==> config.mk <==
export PLATFORM = asap7
export DESIGN_NAME = object_counter
export DESIGN_NICKNAME = d
export VERILOG_FILES = /design/src/rtl/object_counter.sv
export SDC_FILE = /design/constraint.sdc
export NUM_CORES = 1
export LEC_CHECK = 0
export ABC_AREA = 1
export BUFFER_PORTS_ARGS = -buffer_cell BUFx2_ASAP7_75t_R
export CORE_MARGIN = 1.2
export CORE_UTILIZATION = 31
export CORNER = WC
export CTS_CLUSTER_SIZE = 14
export DETAILED_ROUTE_END_ITERATION = 12
export PLACE_DENSITY = 0.58
export SLEW_MARGIN = 25
export SYNTH_ARGS = -nofsm -noshare
export SYNTH_HDL_FRONTEND = slang
export SYNTH_SLANG_ARGS = --single-unit
==> constraint.sdc <==
# times in ps, capacitances in fF
create_clock -name clk -period 1289 [get_ports clk]
set_clock_uncertainty 10 [all_clocks]
set_input_delay 64.45 -clock clk [delete_from_list [all_inputs] [get_ports clk]]
set_output_delay 64.45 -clock clk [all_outputs]
set_load 2 [all_outputs]
==> src/rtl/object_counter.sv <==
// object_counter
//   Debounces the ultrasonic object_detected level into a presence flag and
//   counts each confirmed absent->present->absent pass exactly once.
//   Short highs (glitches) never reach PRESENT. Short lows (single
//   measurement dropouts) are absorbed in RELEASE and do not end the pass.
//
// Optional feature: define OBJCNT_LIMIT_EN to saturate the count at
//   COUNT_LIMIT and report it on limit_reached_o. Without the macro the count
//   wraps modulo 2^COUNT_W and limit_reached_o is tied low.
//
// Ports:
//   clk               system clock
//   rst               asynchronous reset, active low
//   object_detected_i raw presence level, synchronous to clk
//   count_clear_i     synchronous clear of count_o / overflow_o / limit flag
//   count_o           number of counted objects
//   count_pulse_o     one-cycle strobe, same cycle count_o changes on increment
//   present_o         debounced presence (PRESENT or RELEASE)
//   overflow_o        sticky, set when count_o wraps all-ones -> 0
//   limit_reached_o   count saturated at COUNT_LIMIT (OBJCNT_LIMIT_EN only)
module object_counter #(
  parameter int COUNT_W     = 16,
  parameter int ON_CYCLES   = 1_000_000,
  parameter int OFF_CYCLES  = 7_500_000,
  parameter int COUNT_LIMIT = 9999
) (
  input  logic               clk,
  input  logic               rst,
  input  logic               object_detected_i,
  input  logic               count_clear_i,
  output logic [COUNT_W-1:0] count_o,
  output logic               count_pulse_o,
  output logic               present_o,
  output logic               overflow_o,
  output logic               limit_reached_o
);

  localparam int MAX_CYC = (ON_CYCLES > OFF_CYCLES) ? ON_CYCLES : OFF_CYCLES;
  localparam int TW      = $clog2(MAX_CYC + 1);
  localparam logic [TW-1:0] ON_LAST  = TW'(ON_CYCLES - 1);
  localparam logic [TW-1:0] OFF_LAST = TW'(OFF_CYCLES - 1);

  typedef enum logic [1:0] {IDLE, CONFIRM, PRESENT, RELEASE} state_t;

  state_t        state;
  logic [TW-1:0] timer;
  logic          det_q;
  logic          inc;

  // Input register; the FSM only ever looks at det_q.
  always_ff @(posedge clk or negedge rst) begin
    if (!rst) det_q <= 1'b0;
    else      det_q <= object_detected_i;
  end

  // Presence is confirmed on this edge: the count update must land on the
  // same edge the FSM enters PRESENT so that pulse and present rise together.
  always_comb begin
    inc = 1'b0;
    if (det_q) begin
      if (state == IDLE && ON_CYCLES == 1)       inc = 1'b1;
      if (state == CONFIRM && timer == ON_LAST)  inc = 1'b1;
    end
  end

  // Debounce FSM. The timer counts consecutive samples at the level the
  // current state is waiting for; entering CONFIRM/RELEASE already counts
  // the first such sample, hence timer=1 there.
  always_ff @(posedge clk or negedge rst) begin
    if (!rst) begin
      state     <= IDLE;
      timer     <= '0;
      present_o <= 1'b0;
    end else begin
      case (state)
        IDLE: begin
          if (det_q) begin
            if (ON_CYCLES == 1) begin
              state     <= PRESENT;
              timer     <= '0;
              present_o <= 1'b1;
            end else begin
              state <= CONFIRM;
              timer <= TW'(1);
            end
          end
        end
        CONFIRM: begin
          if (!det_q) begin
            state <= IDLE;
            timer <= '0;
          end else if (timer == ON_LAST) begin
            state     <= PRESENT;
            timer     <= '0;
            present_o <= 1'b1;
          end else begin
            timer <= timer + 1'b1;
          end
        end
        PRESENT: begin
          if (!det_q) begin
            if (OFF_CYCLES == 1) begin
              state     <= IDLE;
              timer     <= '0;
              present_o <= 1'b0;
            end else begin
              state <= RELEASE;
              timer <= TW'(1);
            end
          end
        end
        RELEASE: begin
          // A high during RELEASE is a dropout recovery: same object, no count.
          if (det_q) begin
            state <= PRESENT;
            timer <= '0;
          end else if (timer == OFF_LAST) begin
            state     <= IDLE;
            timer     <= '0;
            present_o <= 1'b0;
          end else begin
            timer <= timer + 1'b1;
          end
        end
        default: begin
          state     <= IDLE;
          timer     <= '0;
          present_o <= 1'b0;
        end
      endcase
    end
  end

`ifdef OBJCNT_LIMIT_EN
  localparam logic [COUNT_W-1:0] LIMIT_V = COUNT_W'(COUNT_LIMIT);

  // Saturating counter; clear wins over a same-cycle increment.
  always_ff @(posedge clk or negedge rst) begin
    if (!rst) begin
      count_o         <= '0;
      count_pulse_o   <= 1'b0;
      overflow_o      <= 1'b0;
      limit_reached_o <= 1'b0;
    end else begin
      count_pulse_o <= 1'b0;
      if (count_clear_i) begin
        count_o         <= '0;
        overflow_o      <= 1'b0;
        limit_reached_o <= 1'b0;
      end else if (inc && count_o < LIMIT_V) begin
        count_o       <= count_o + 1'b1;
        count_pulse_o <= 1'b1;
        if (count_o + 1'b1 == LIMIT_V) limit_reached_o <= 1'b1;
      end
    end
  end
`else
  assign limit_reached_o = 1'b0;

  // Wrapping counter with sticky overflow; clear wins over a same-cycle increment.
  always_ff @(posedge clk or negedge rst) begin
    if (!rst) begin
      count_o       <= '0;
      count_pulse_o <= 1'b0;
      overflow_o    <= 1'b0;
    end else begin
      count_pulse_o <= 1'b0;
      if (count_clear_i) begin
        count_o    <= '0;
        overflow_o <= 1'b0;
      end else if (inc) begin
        count_o       <= count_o + 1'b1;
        count_pulse_o <= 1'b1;
        if (&count_o) overflow_o <= 1'b1;
      end
    end
  end
`endif

endmodule

==> metrics.csv, run 1 <==
stage,metric,value,unit
status,status,"complete, no violations",
sta,post-route-period-util,0.416,
clock_network,cts_max_path_buffers,2,
sta,rsz0062_at_grt,false,
layout,diodes,0,
grt,grt_pass1_wl,1.37,mm
clock_network,clkLatencyLatePin,87,ps
clock_network,clkSinkCount,45,
power_and_ir_drop,pwr_density_cell,919,mW/mm^2
setup_path,crit_path_end_kind,register,
clock_network,cts_tree,built,
placed_design,hpwl,604,um
setup_path,rr_endpoint,count_o[3],
die,ioPinCount,24,
layout,nets,408,
die,num_rows,44,
clock_network,clkSlewWorstSetupHoldPaths,44,ps
routing,m3_length,386,um
setup_path,r2r_start,timer[15],
setup_path,crit_start,timer[15],
clock_network,cts_setup_buffers,0,
power_and_ir_drop,fin_total_pwr,0.0484,mW
die,fp.dieH,14.6,um
yosys,synth_top_area_cell,DFFASRHQNx1,
yosys,synth.avg_cell_area,0.138,sq um
setup_path,cp_max_fo,13,
min_path,hold_class,in -> async,
routing,top_layer,M5,
sta,relSlewSlack,0.349,
layout,utilization,0.365,
power_and_ir_drop,p_leak,553,nW
grt,overflow,0,
yosys,synth_area_leaders,"DFFASRHQNx1 37%, NOR2x1 8.5%, XOR2x2 7.3%",
layout,area_growth,13.8,%
sta,fmax,1870,MHz
sta,slew_violations,0,
clock_network,cts_htree_levels,2,
yosys,yosys_warnings,1,
routing,drt-pass1-iter-count,2,
die,start_util,0.320,
die,core-area,144,sq um
sta,tns,0,ps
routing,routed_wl,793,um
run,max_cap_viol_count,0,
yosys,synth_top_area_share,0.369,
sta,tightestPinTransition,208,ps
yosys,synth_seq_area_share,0.369,
setup_path,required,1334,ps
yosys,synthCells,336,
yosys,synth_seq_cells,45,
setup_path,rrSetupSlack,753,ps
grt,grt_start_max_net_pins,25,
sta,finalCriticalPeriod,536,ps
placed_design,place_area,51.3,sq um
routing,drt_iter0_markers,37,
setup_path,r2r_cells,9,
sta,finalHoldViolations,0,
power_and_ir_drop,vdd_ir_drop_max,0.394,mV
setup_path,path_class,reg -> reg,
sta,finalSetupViolations,0,
clock_network,root_buffer,BUFx4,
yosys,synth_cell_types,32,
routing,drc,0,
placed_design,io_buffers,22,
grt,grt_use_total,0.0484,
placed_design,gp_congestion,0.532,
layout,drive_gt1_frac,0.269,
routing,drt-wirelength-per-cell,1.61,um
routing,ant_nets,0,
routing,vias_per_cell,5.88,
routing,vias,2899,
die,dieArea,214,sq um
clock_network,cts_buffers,5,
setup_path,crit_arrival,581,ps
routing,m4WireLength,36,um
setup_path,crit_end,count_o[3],
setup_path,cp-start-kind,register,
die,die_x,14.6,um
grt,grt_pass1_vias,2872,
routing,m2Wirelength,359,um
yosys,syn_area,46.2,sq um
layout,stdcell_area,52.6,sq um
[cell families (layout without fill, tap and decap cells)]
| logic type | after synthesis | in the layout | synth area share |
|---|---|---|---|
| compound gates | 62 | 62 | 0.164 |
| other cells | 2 | 46 | 0.00189 |
| simple gates | 146 | 146 | 0.310 |
| buf+inv | 57 | 82 | 0.0712 |
| flops | 45 | 45 | 0.369 |
| xor+xnor | 24 | 24 | 0.0835 |
[routing by layer]
layer  up-vias  global-route usage
M5           0             0.00952
M7           -                   0
M2        1655               0.117
M1        1153                   -
M4          12              0.0134
M3          79              0.0948
M6           0                   0
[flip-flops by register name, summed over array words and instances (netlist names)]
name,flops
det_q,1
overflow_o,1
present_o,1
state,2
timer,23
count_o,16
count_pulse_o,1
[power by group]
part	total (mW)	internal [mW]	leakage [nW]	switching, mW
Clock	0.0192	0.00674	13.3	0.0124
Combinational	0.00845	0.00241	457	0.00558
Sequential	0.0208	0.0195	83.3	0.00122
Total	0.0484	0.0286	553	0.0192
[synthesized netlist by cell type (all sizes together)]
master     count
XNOR2          3
AO21          10
OR3            1
NOR2          50
OAI21         17
AND2          19
OR2            2
AOI221         1
BUF           11
XOR2          21
AND4           5
INV           46
NAND2         44
NAND3          6
AOI22          1
TIELO          1
AOI211         4
TIEHI          1
OAI22         13
AND3          19
AOI21         11
OA21           5
DFFASRHQN     45
[cells in the final DEF (no fill, tap or decap), types with 11 or more instances in the layout]
cell,netlist,routed
XOR2x2,21,21
DFFASRHQNx1,45,45
OAI21x1,17,17
OAI22x1,13,13
AND2x2,19,19
NAND2x1,33,33
AOI21x1,11,11
NAND2x2,11,11
TIEHIx1,1,45
AND3x1,19,19
INVx1,39,39
BUFx2,3,28
NOR2x1,45,45
[how the worst min path moves through the flow]
stage	startpoint	endpoint	slack, ps	cells after the start
after floorplan	rst	count_o[0]	26	0
after global placement	object_detected_i	det_q	62	1
after detailed placement	object_detected_i	det_q	62	1
after CTS	rst	count_o[14]	9	2
after global routing	rst	count_o[14]	9	2
final	rst	count_o[14]	8	2
[critical path: stages, from the launching register on]
cell and delay, ps:
DFFASRHQNx1 127, INVx2 33, NOR2x1 31, NAND3x1 38
NOR2x2 27, NAND2x2 32, NOR2x2 37, NOR2x2 82
INVx4 52, OAI22x1 30
[cell type report]
| type | instances | area (sq um) |
|---|---|---|
| Clock buffer | 5 | 0.510 |
| Clock inverter | 3 | 0.510 |
| Fill cell | 707 | 91.7 |
| Inverter | 46 | 2.14 |
| Multi-Input combinational cell | 232 | 25.8 |
| Sequential cell | 45 | 17.1 |
| Tap cell | 88 | 2.57 |
| Tie cell | 46 | 2.01 |
| Timing Repair Buffer | 28 | 2.04 |
[metrics by stage]
stage / setup WS (ps) / cells / hold WS (ps)
after floorplan: 844 / 380 / 26.2
after global placement: 758 / 481 / 61.5
after detailed placement: 753 / 481 / 61.6
after CTS: 748 / 493 / 8.52
after global routing: 728 / 493 / 8.76
final: 753 / 493 / 7.63
[repair_timing]
action,4_1_cts,5_1_grt
gates resized for setup,0,0
hold endpoints to repair,24,0
hold buffers,4,0
Note: power is estimated with default switching activity, not from simulation.
==> run 2, diff against run 1 <==
Settings changed: PLACE_DENSITY 0.58 to 0.59.
Clock period 1289 ps to 440 ps, I/O delays scaled along.
==> run 2 against run 1 <==
- power rose to 3.0 times the previous value
- sequential cell count stayed put
- design area grew 8.7%
- via count grew 7.9%
- sequential share of layout area down 2.6 points
- critical path depth unchanged
- core utilization grew 3.2 points
- clock power grew to 2.7 times the previous value
- hold slack barely moved
- non-clock buffer count up 59
- routed wire length rose by 6.4%
- critical path type unchanged
- highest routed layer unchanged
==> metrics.csv, run 2 (synthesized netlist as in run 1, its figures left out) <==
stage,metric,value,unit,change
placed_design,gp_congestion,0.562,,was 0.532
setup_path,cp_max_fo,6,,was 13
sta,slew_violations,0,,unchanged
routing,vias,3127,,was 2899
power_and_ir_drop,p_int,0.0903,mW,was 0.0286 mW
power_and_ir_drop,vdd_ir_drop_max,1.02,mV,was 0.394 mV
clock_network,root_buffer,BUFx4,,unchanged
power_and_ir_drop,combPwrFrac,0.231,,was 0.175
setup_path,crit_slowest_cell,DFFASRHQNx1,,unchanged
clock_network,clkSinkCount,45,,unchanged
die,ioPinCount,24,,unchanged
setup_path,crit_arrival,469,ps,was 581 ps
die,num_rows,44,,unchanged
power_and_ir_drop,fin_total_pwr,0.144,mW,was 0.0484 mW
setup_path,rr_endpoint,timer[12],,was count_o[3]
layout,nets,467,,was 408
power_and_ir_drop,pwr_density_cell,2510,mW/mm^2,was 919 mW/mm^2
setup_path,rrSetupSlack,15,ps,was 753 ps
power_and_ir_drop,netSwitchingPower,0.0528,mW,was 0.0192 mW
sta,finalHoldViolations,0,,unchanged
grt,grt_start_max_net_pins,24,,was 25
clock_network,cts_buffers,5,,unchanged
clock_network,clkLatencyLatePin,86,ps,was 87 ps
grt,grt_pass1_vias,2914,,was 2872
routing,drt-pass1-iter-count,4,,was 2
layout,area_growth,23.8,%,was 13.8%
routing,ant_nets,0,,unchanged
power_and_ir_drop,power_frac_clock,0.356,,was 0.396
routing,drt-wirelength-per-cell,1.53,um,was 1.61 um
min_path,hold_class,in -> async,,unchanged
power_and_ir_drop,p_seq_frac,0.413,,was 0.429
run,max_cap_viol_count,0,,unchanged
status,status,"complete, no violations",,unchanged
die,die_x,14.6,um,unchanged
die,fp.dieH,14.6,um,unchanged
sta,finalCriticalPeriod,425,ps,was 536 ps
placed_design,dp_slack,9.25,ps,was 753 ps
die,dieArea,214,sq um,unchanged
sta,finalWorstSetupSlack,14.9,ps,was 753 ps
clock_network,cts_max_path_buffers,2,,unchanged
sta,finalSetupViolations,0,,unchanged
placed_design,io_buffers,22,,unchanged
power_and_ir_drop,power_switching_share,0.367,,was 0.397
layout,largest_reg_flops,23,,unchanged
placed_design,hpwl,657,um,was 604 um
grt,grt_use_total,0.0497,,was 0.0484
die,core-area,144,sq um,unchanged
routing,vias_per_cell,5.66,,was 5.88
routing,drt_iter0_markers,47,,was 37
layout,diodes,0,,unchanged
setup_path,required,484,ps,was 1334 ps
setup_path,path_buf_inv,3,,was 2
grt,overflow,0,,unchanged
setup_path,critPathTopFamily,simple AND/OR/NAND/NOR gates,,unchanged
routing,routed_wl,844,um,was 793 um
routing,drc,0,,unchanged
clock_network,clkSlewWorstSetupHoldPaths,39,ps,was 44 ps
sta,tightestPinTransition,150,ps,was 208 ps
clock_network,cts_tree,built,,unchanged
grt,grt_pass1_wl,1.37,mm,about the same
layout,layout_commonest_cell,BUFx2,,
setup_path,cp_common_cell,BUFx6f,,was NOR2x2
sta,relSlewSlack,0.530,,was 0.349
setup_path,cp-start-kind,register,,unchanged
layout,reg_top3,"timer: 23 flops, count_o: 16 flops, state: 2 flops",,unchanged
sta,fmax,2350,MHz,was 1870 MHz
sta,post-route-period-util,0.966,,was 0.416
die,start_util,0.320,,unchanged
setup_path,crit_path_end_kind,register,,unchanged
setup_path,max_stage_delay,108,ps,was 127 ps
sta,rsz0062_at_grt,false,,unchanged
layout,layout_common_cells,"79 x BUFx2, 45 x NOR2x1, 45 x DFFASRHQNx1, 45 x TIEHIx1, 38 x INVx1",,"was 45 x NOR2x1, 45 x DFFASRHQNx1, 45 x TIEHIx1"
setup_path,worstPathCellList,INVx2 > NOR2x1 > NAND3x1 > NOR2x2 > NAND2x2 > BUFx6f > AOI22x1 > BUFx6f > OAI22x1,,was INVx2 > NOR2x1 > NAND3x1 > NOR2x2 > NAND2x2 > NOR2x2 > NOR2x2 > INVx4 > OAI22x1
clock_network,cts_htree_levels,2,,unchanged
power_and_ir_drop,p_leak,657,nW,was 553 nW
layout,drive_gt1_frac,0.364,,was 0.269
setup_path,r2r_cells,9,,unchanged
setup_path,path_class,reg -> reg,,unchanged
layout,largest_register,timer,,unchanged
setup_path,r2r_start,timer[15],,unchanged
## run 2: stage by stage
step	hold slack [ps]	TNS, ps	std cells	util	instance area [sq um]
after floorplan	-16.2	-16.0	380	-	48.2
after global placement	19.0	0	521	0.377	54.5
after detailed placement	18.9	0	521	0.377	54.5
after CTS	8.65	0	539	0.388	56.0
after global routing	13.3	0	552	0.397	57.2
final	7.60	0	552	0.397	57.2
## run 2: worst max path at each step
| stage | start | endpoint | slack (ps) | depth (start not counted) |
|---|---|---|---|---|
| 2_1_floorplan | timer[15] | count_o[14] | -4 | 10 |
| 3_3_place_gp | det_q | count_o[6] | 17 | 8 |
| 3_5_place_dp | timer[2] | timer[12] | 9 | 8 |
| 4_1_cts | timer[2] | timer[12] | 2 | 8 |
| 5_1_grt | timer[15] | timer[12] | 1 | 9 |
| 6_report | timer[15] | timer[12] | 15 | 9 |
## run 2: power by group through the flow
stage	Sequential, mW	Clock, mW	Combinational [mW]
after detailed placement	0.0613	0	0.0285
final	0.0594	0.0511	0.0332
after CTS	0.0596	0.0532	0.0297
after global placement	0.0613	0	0.0283
after floorplan	0.0622	0	0.0205
after global routing	0.0595	0.0564	0.0349
## run 2: layer usage
metal | part of all wire | wire length, um | GRT usage | up-vias
M7 | 0 | 0 | 0 | -
M6 | 0 | 0 | 0 | 0
M5 | 0.011 | 9 | 0.00913 | 0
M4 | 0.058 | 49 | 0.0175 | 9
M3 | 0.49 | 414 | 0.0997 | 94
M2 | 0.44 | 371 | 0.114 | 1752
M1 | - | - | - | 1272
## run 2: final cells by class
class,instances,area [sq um]
tie,46,2.01
multi-input combinational,232,25.8
tap,88,2.57
inverter,46,2.16
sequential,45,17.1
fill,737,87.1
clock buffer,7,0.656
timing repair buffer,87,6.90
clock inverter,1,0.0875
## run 2: timing repair
item	4_1_cts	5_1_grt
setup buffers	0	11
endpoints found under the setup margin	0	29
hold buffers	10	0
resized for setup	0	9
hold endpoints to repair	29	0
## run 2: worst reg2reg max path, stage delays in order, from the launching register on
cell         delay [ps]
DFFASRHQNx1         108
INVx2                23
NOR2x1               26
NAND3x1              39
NOR2x2               27
NAND2x2              25
BUFx6f               31
AOI22x1              34
BUFx6f               47
OAI22x1              25
==> run 3, diff against run 2 <==
Settings changed: MAX_ROUTING_LAYER set to M5.
==> run 3 against run 2 <==
- register-to-register slack hardly changed
- worst setup slack improved by 0.45 ps
- non-clock buffer count is 10 lower
- via count shrank 1.4%
- critical path type unchanged
- critical endpoint unchanged
- highest routed layer unchanged
==> metrics.csv, run 3 (synthesized netlist as in run 1, its figures left out) <==
stage,metric,value,unit,change
power_and_ir_drop,vdd_ir_drop_max,1.04,mV,was 1.02 mV
setup_path,rr_endpoint,timer[12],,unchanged
sta,finalSetupViolations,0,,unchanged
layout,nFillCells,750,,was 737
routing,drt_iter0_markers,66,,was 47
status,status,"complete, no violations",,unchanged
placed_design,hpwl,659,um,was 657 um
placed_design,io_buffers,22,,unchanged
routing,drc,0,,unchanged
placed_design,gp_congestion,0.613,,was 0.562
sta,finalHoldViolations,0,,unchanged
routing,m3_length,415,um,was 414 um
clock_network,cts_htree_levels,2,,unchanged
sta,relSlewSlack,0.509,,was 0.530
die,fp.dieH,14.6,um,unchanged
grt,grt_pass1_wl,1.37,mm,about the same
run,max_cap_viol_count,0,,unchanged
die,num_rows,44,,unchanged
layout,utilization,0.391,,was 0.397
placed_design,dp_slack,7.56,ps,was 9.25 ps
setup_path,r2r_cells,9,,unchanged
layout,nets,457,,was 467
layout,ff_latch_area,17.1,sq um,unchanged
die,dieArea,214,sq um,unchanged
clock_network,clkLatencyLatePin,86,ps,about the same
routing,routed_wl,833,um,was 844 um
setup_path,cp_common_cell,NOR2x2,,was BUFx6f
grt,grt_use_total,0.0652,,was 0.0497
routing,vias_per_cell,5.69,,was 5.66
setup_path,rrSetupSlack,15,ps,about the same
routing,drt-wirelength-per-cell,1.54,um,was 1.53 um
clock_network,cts_tree,built,,unchanged
clock_network,root_buffer,BUFx4,,unchanged
die,die_x,14.6,um,unchanged
grt,overflow,0,,unchanged
setup_path,crit_start,timer[15],,unchanged
power_and_ir_drop,p_leak,636,nW,was 657 nW
layout,diodes,0,,unchanged
setup_path,required,485,ps,was 484 ps
min_path,hold_class,in -> async,,unchanged
power_and_ir_drop,fin_total_pwr,0.142,mW,was 0.144 mW
clock_network,clkSlewWorstSetupHoldPaths,40,ps,was 39 ps
setup_path,r2r_start,timer[15],,unchanged
layout,largest_register,timer,,unchanged
setup_path,crit_path_end_kind,register,,unchanged
layout,drive_gt1_frac,0.352,,was 0.364
routing,m4WireLength,47,um,was 49 um
layout,largest_reg_flops,23,,unchanged
layout,multiInputGateArea,25.9,sq um,was 25.8 sq um
setup_path,cp-start-kind,register,,unchanged
clock_network,clkSinkCount,45,,unchanged
die,start_util,0.320,,unchanged
layout,stdcell_area,56.4,sq um,was 57.2 sq um
layout,layout_common_cells,"74 x BUFx2, 45 x DFFASRHQNx1, 45 x TIEHIx1",,"was 79 x BUFx2, 45 x NOR2x1, 45 x DFFASRHQNx1, 45 x TIEHIx1, 38 x INVx1"
routing,vias,3084,,was 3127
clock_network,cts_max_path_buffers,2,,unchanged
die,ioPinCount,24,,unchanged
layout,layout_commonest_cell,BUFx2,,unchanged
routing,m2Wirelength,361,um,was 371 um
power_and_ir_drop,pwr_density_cell,2530,mW/mm^2,was 2510 mW/mm^2
sta,finalCriticalPeriod,425,ps,about the same
setup_path,cp_max_fo,12,,was 6
setup_path,crit_arrival,470,ps,was 469 ps
setup_path,crit_slowest_cell,DFFASRHQNx1,,unchanged
setup_path,crit_end,timer[12],,unchanged
sta,tightestPinTransition,157,ps,was 150 ps
layout,reg_top3,"timer: 23 flops, count_o: 16 flops, state: 2 flops",,unchanged
grt,grt_start_max_net_pins,24,,unchanged
clock_network,cts_buffers,5,,unchanged
setup_path,max_stage_delay,108,ps,about the same
routing,drt-pass1-iter-count,3,,was 4
placed_design,place_area,54.5,sq um,unchanged
setup_path,path_class,reg -> reg,,unchanged
grt,grt_pass1_vias,2934,,was 2914
sta,post-route-period-util,0.965,,was 0.966
routing,ant_nets,0,,unchanged
sta,rsz0062_at_grt,true,,was false
sta,finalWorstSetupSlack,15.4,ps,was 14.9 ps
layout,area_growth,21.9,%,was 23.8%
sta,fmax,2360,MHz,was 2350 MHz
setup_path,worstPathCellList,INVx2 > NOR2x2 > NAND3x1 > NOR2x2 > NAND2x2 > BUFx2 > AOI22x1 > BUFx6f > OAI22x1,,was INVx2 > NOR2x1 > NAND3x1 > NOR2x2 > NAND2x2 > BUFx6f > AOI22x1 > BUFx6f > OAI22x1
sta,slew_violations,0,,unchanged
die,core-area,144,sq um,unchanged
sta,whs,9.78,ps,was 7.60 ps
-- run 3: cell types whose count changed in the layout (fill, tap and decap cells not counted), sizes merged --
| cell | before | now |
|---|---|---|
| BUF | 94 | 83 |
| INV | 47 | 48 |
-- run 3: cell type report --
| type | instances | area share |
|---|---|---|
| well taps | 88 | 0.0455 |
| multi-input cells | 232 | 0.459 |
| clock buffers | 6 | 0.0103 |
| clock inverters | 2 | 0.00310 |
| flip-flops and latches | 45 | 0.303 |
| inverters | 46 | 0.0383 |
| tie cells | 46 | 0.0357 |
| repair buffers | 77 | 0.106 |
-- run 3: per-layer routing --
layer,global-route usage,vias to the layer above,part of all wire
M7,-,-,0
M6,-,0,0
M5,0.00874,0,0.011
M4,0.0186,10,0.056
M3,0.103,87,0.50
M2,0.112,1735,0.43
M1,-,1252,-
-- run 3: power breakdown --
group          internal [mW]  switching (mW)
combinational         0.0113          0.0191
sequential            0.0571         0.00226
clock                 0.0197          0.0324
-- run 3: through the flow --
step,cells,setup TNS [ps]
finish,542,0
global route,542,-2.70
CTS,539,0
detailed placement,521,0
global placement,521,0
floorplan,380,-16.0
-- run 3: repair_timing --
action	CTS	global route
setup buffers	0	3
endpoints found under the hold margin	29	0
endpoints found under the setup margin	0	28
resized for setup	0	3
hold buffers	10	0
-- run 3: critical path, delay by kind of cell (launching register included) --
family,cells,cell delay (ps)
AOI/OAI and AO/OA,2,50
and+or+nand+nor,4,105
DFF,1,108
buffers and inverters,3,116
-- run 3: worst min path at each step --
stage | from | endpoint | slack [ps] | cells after the start
after CTS | rst | timer[17] | 9 | 4
after global placement | object_detected_i | det_q | 19 | 1
after global routing | rst | timer[21] | 12 | 4
after floorplan | rst | count_o[0] | -16 | 0
after detailed placement | object_detected_i | det_q | 19 | 1
final | rst | timer[21] | 10 | 4
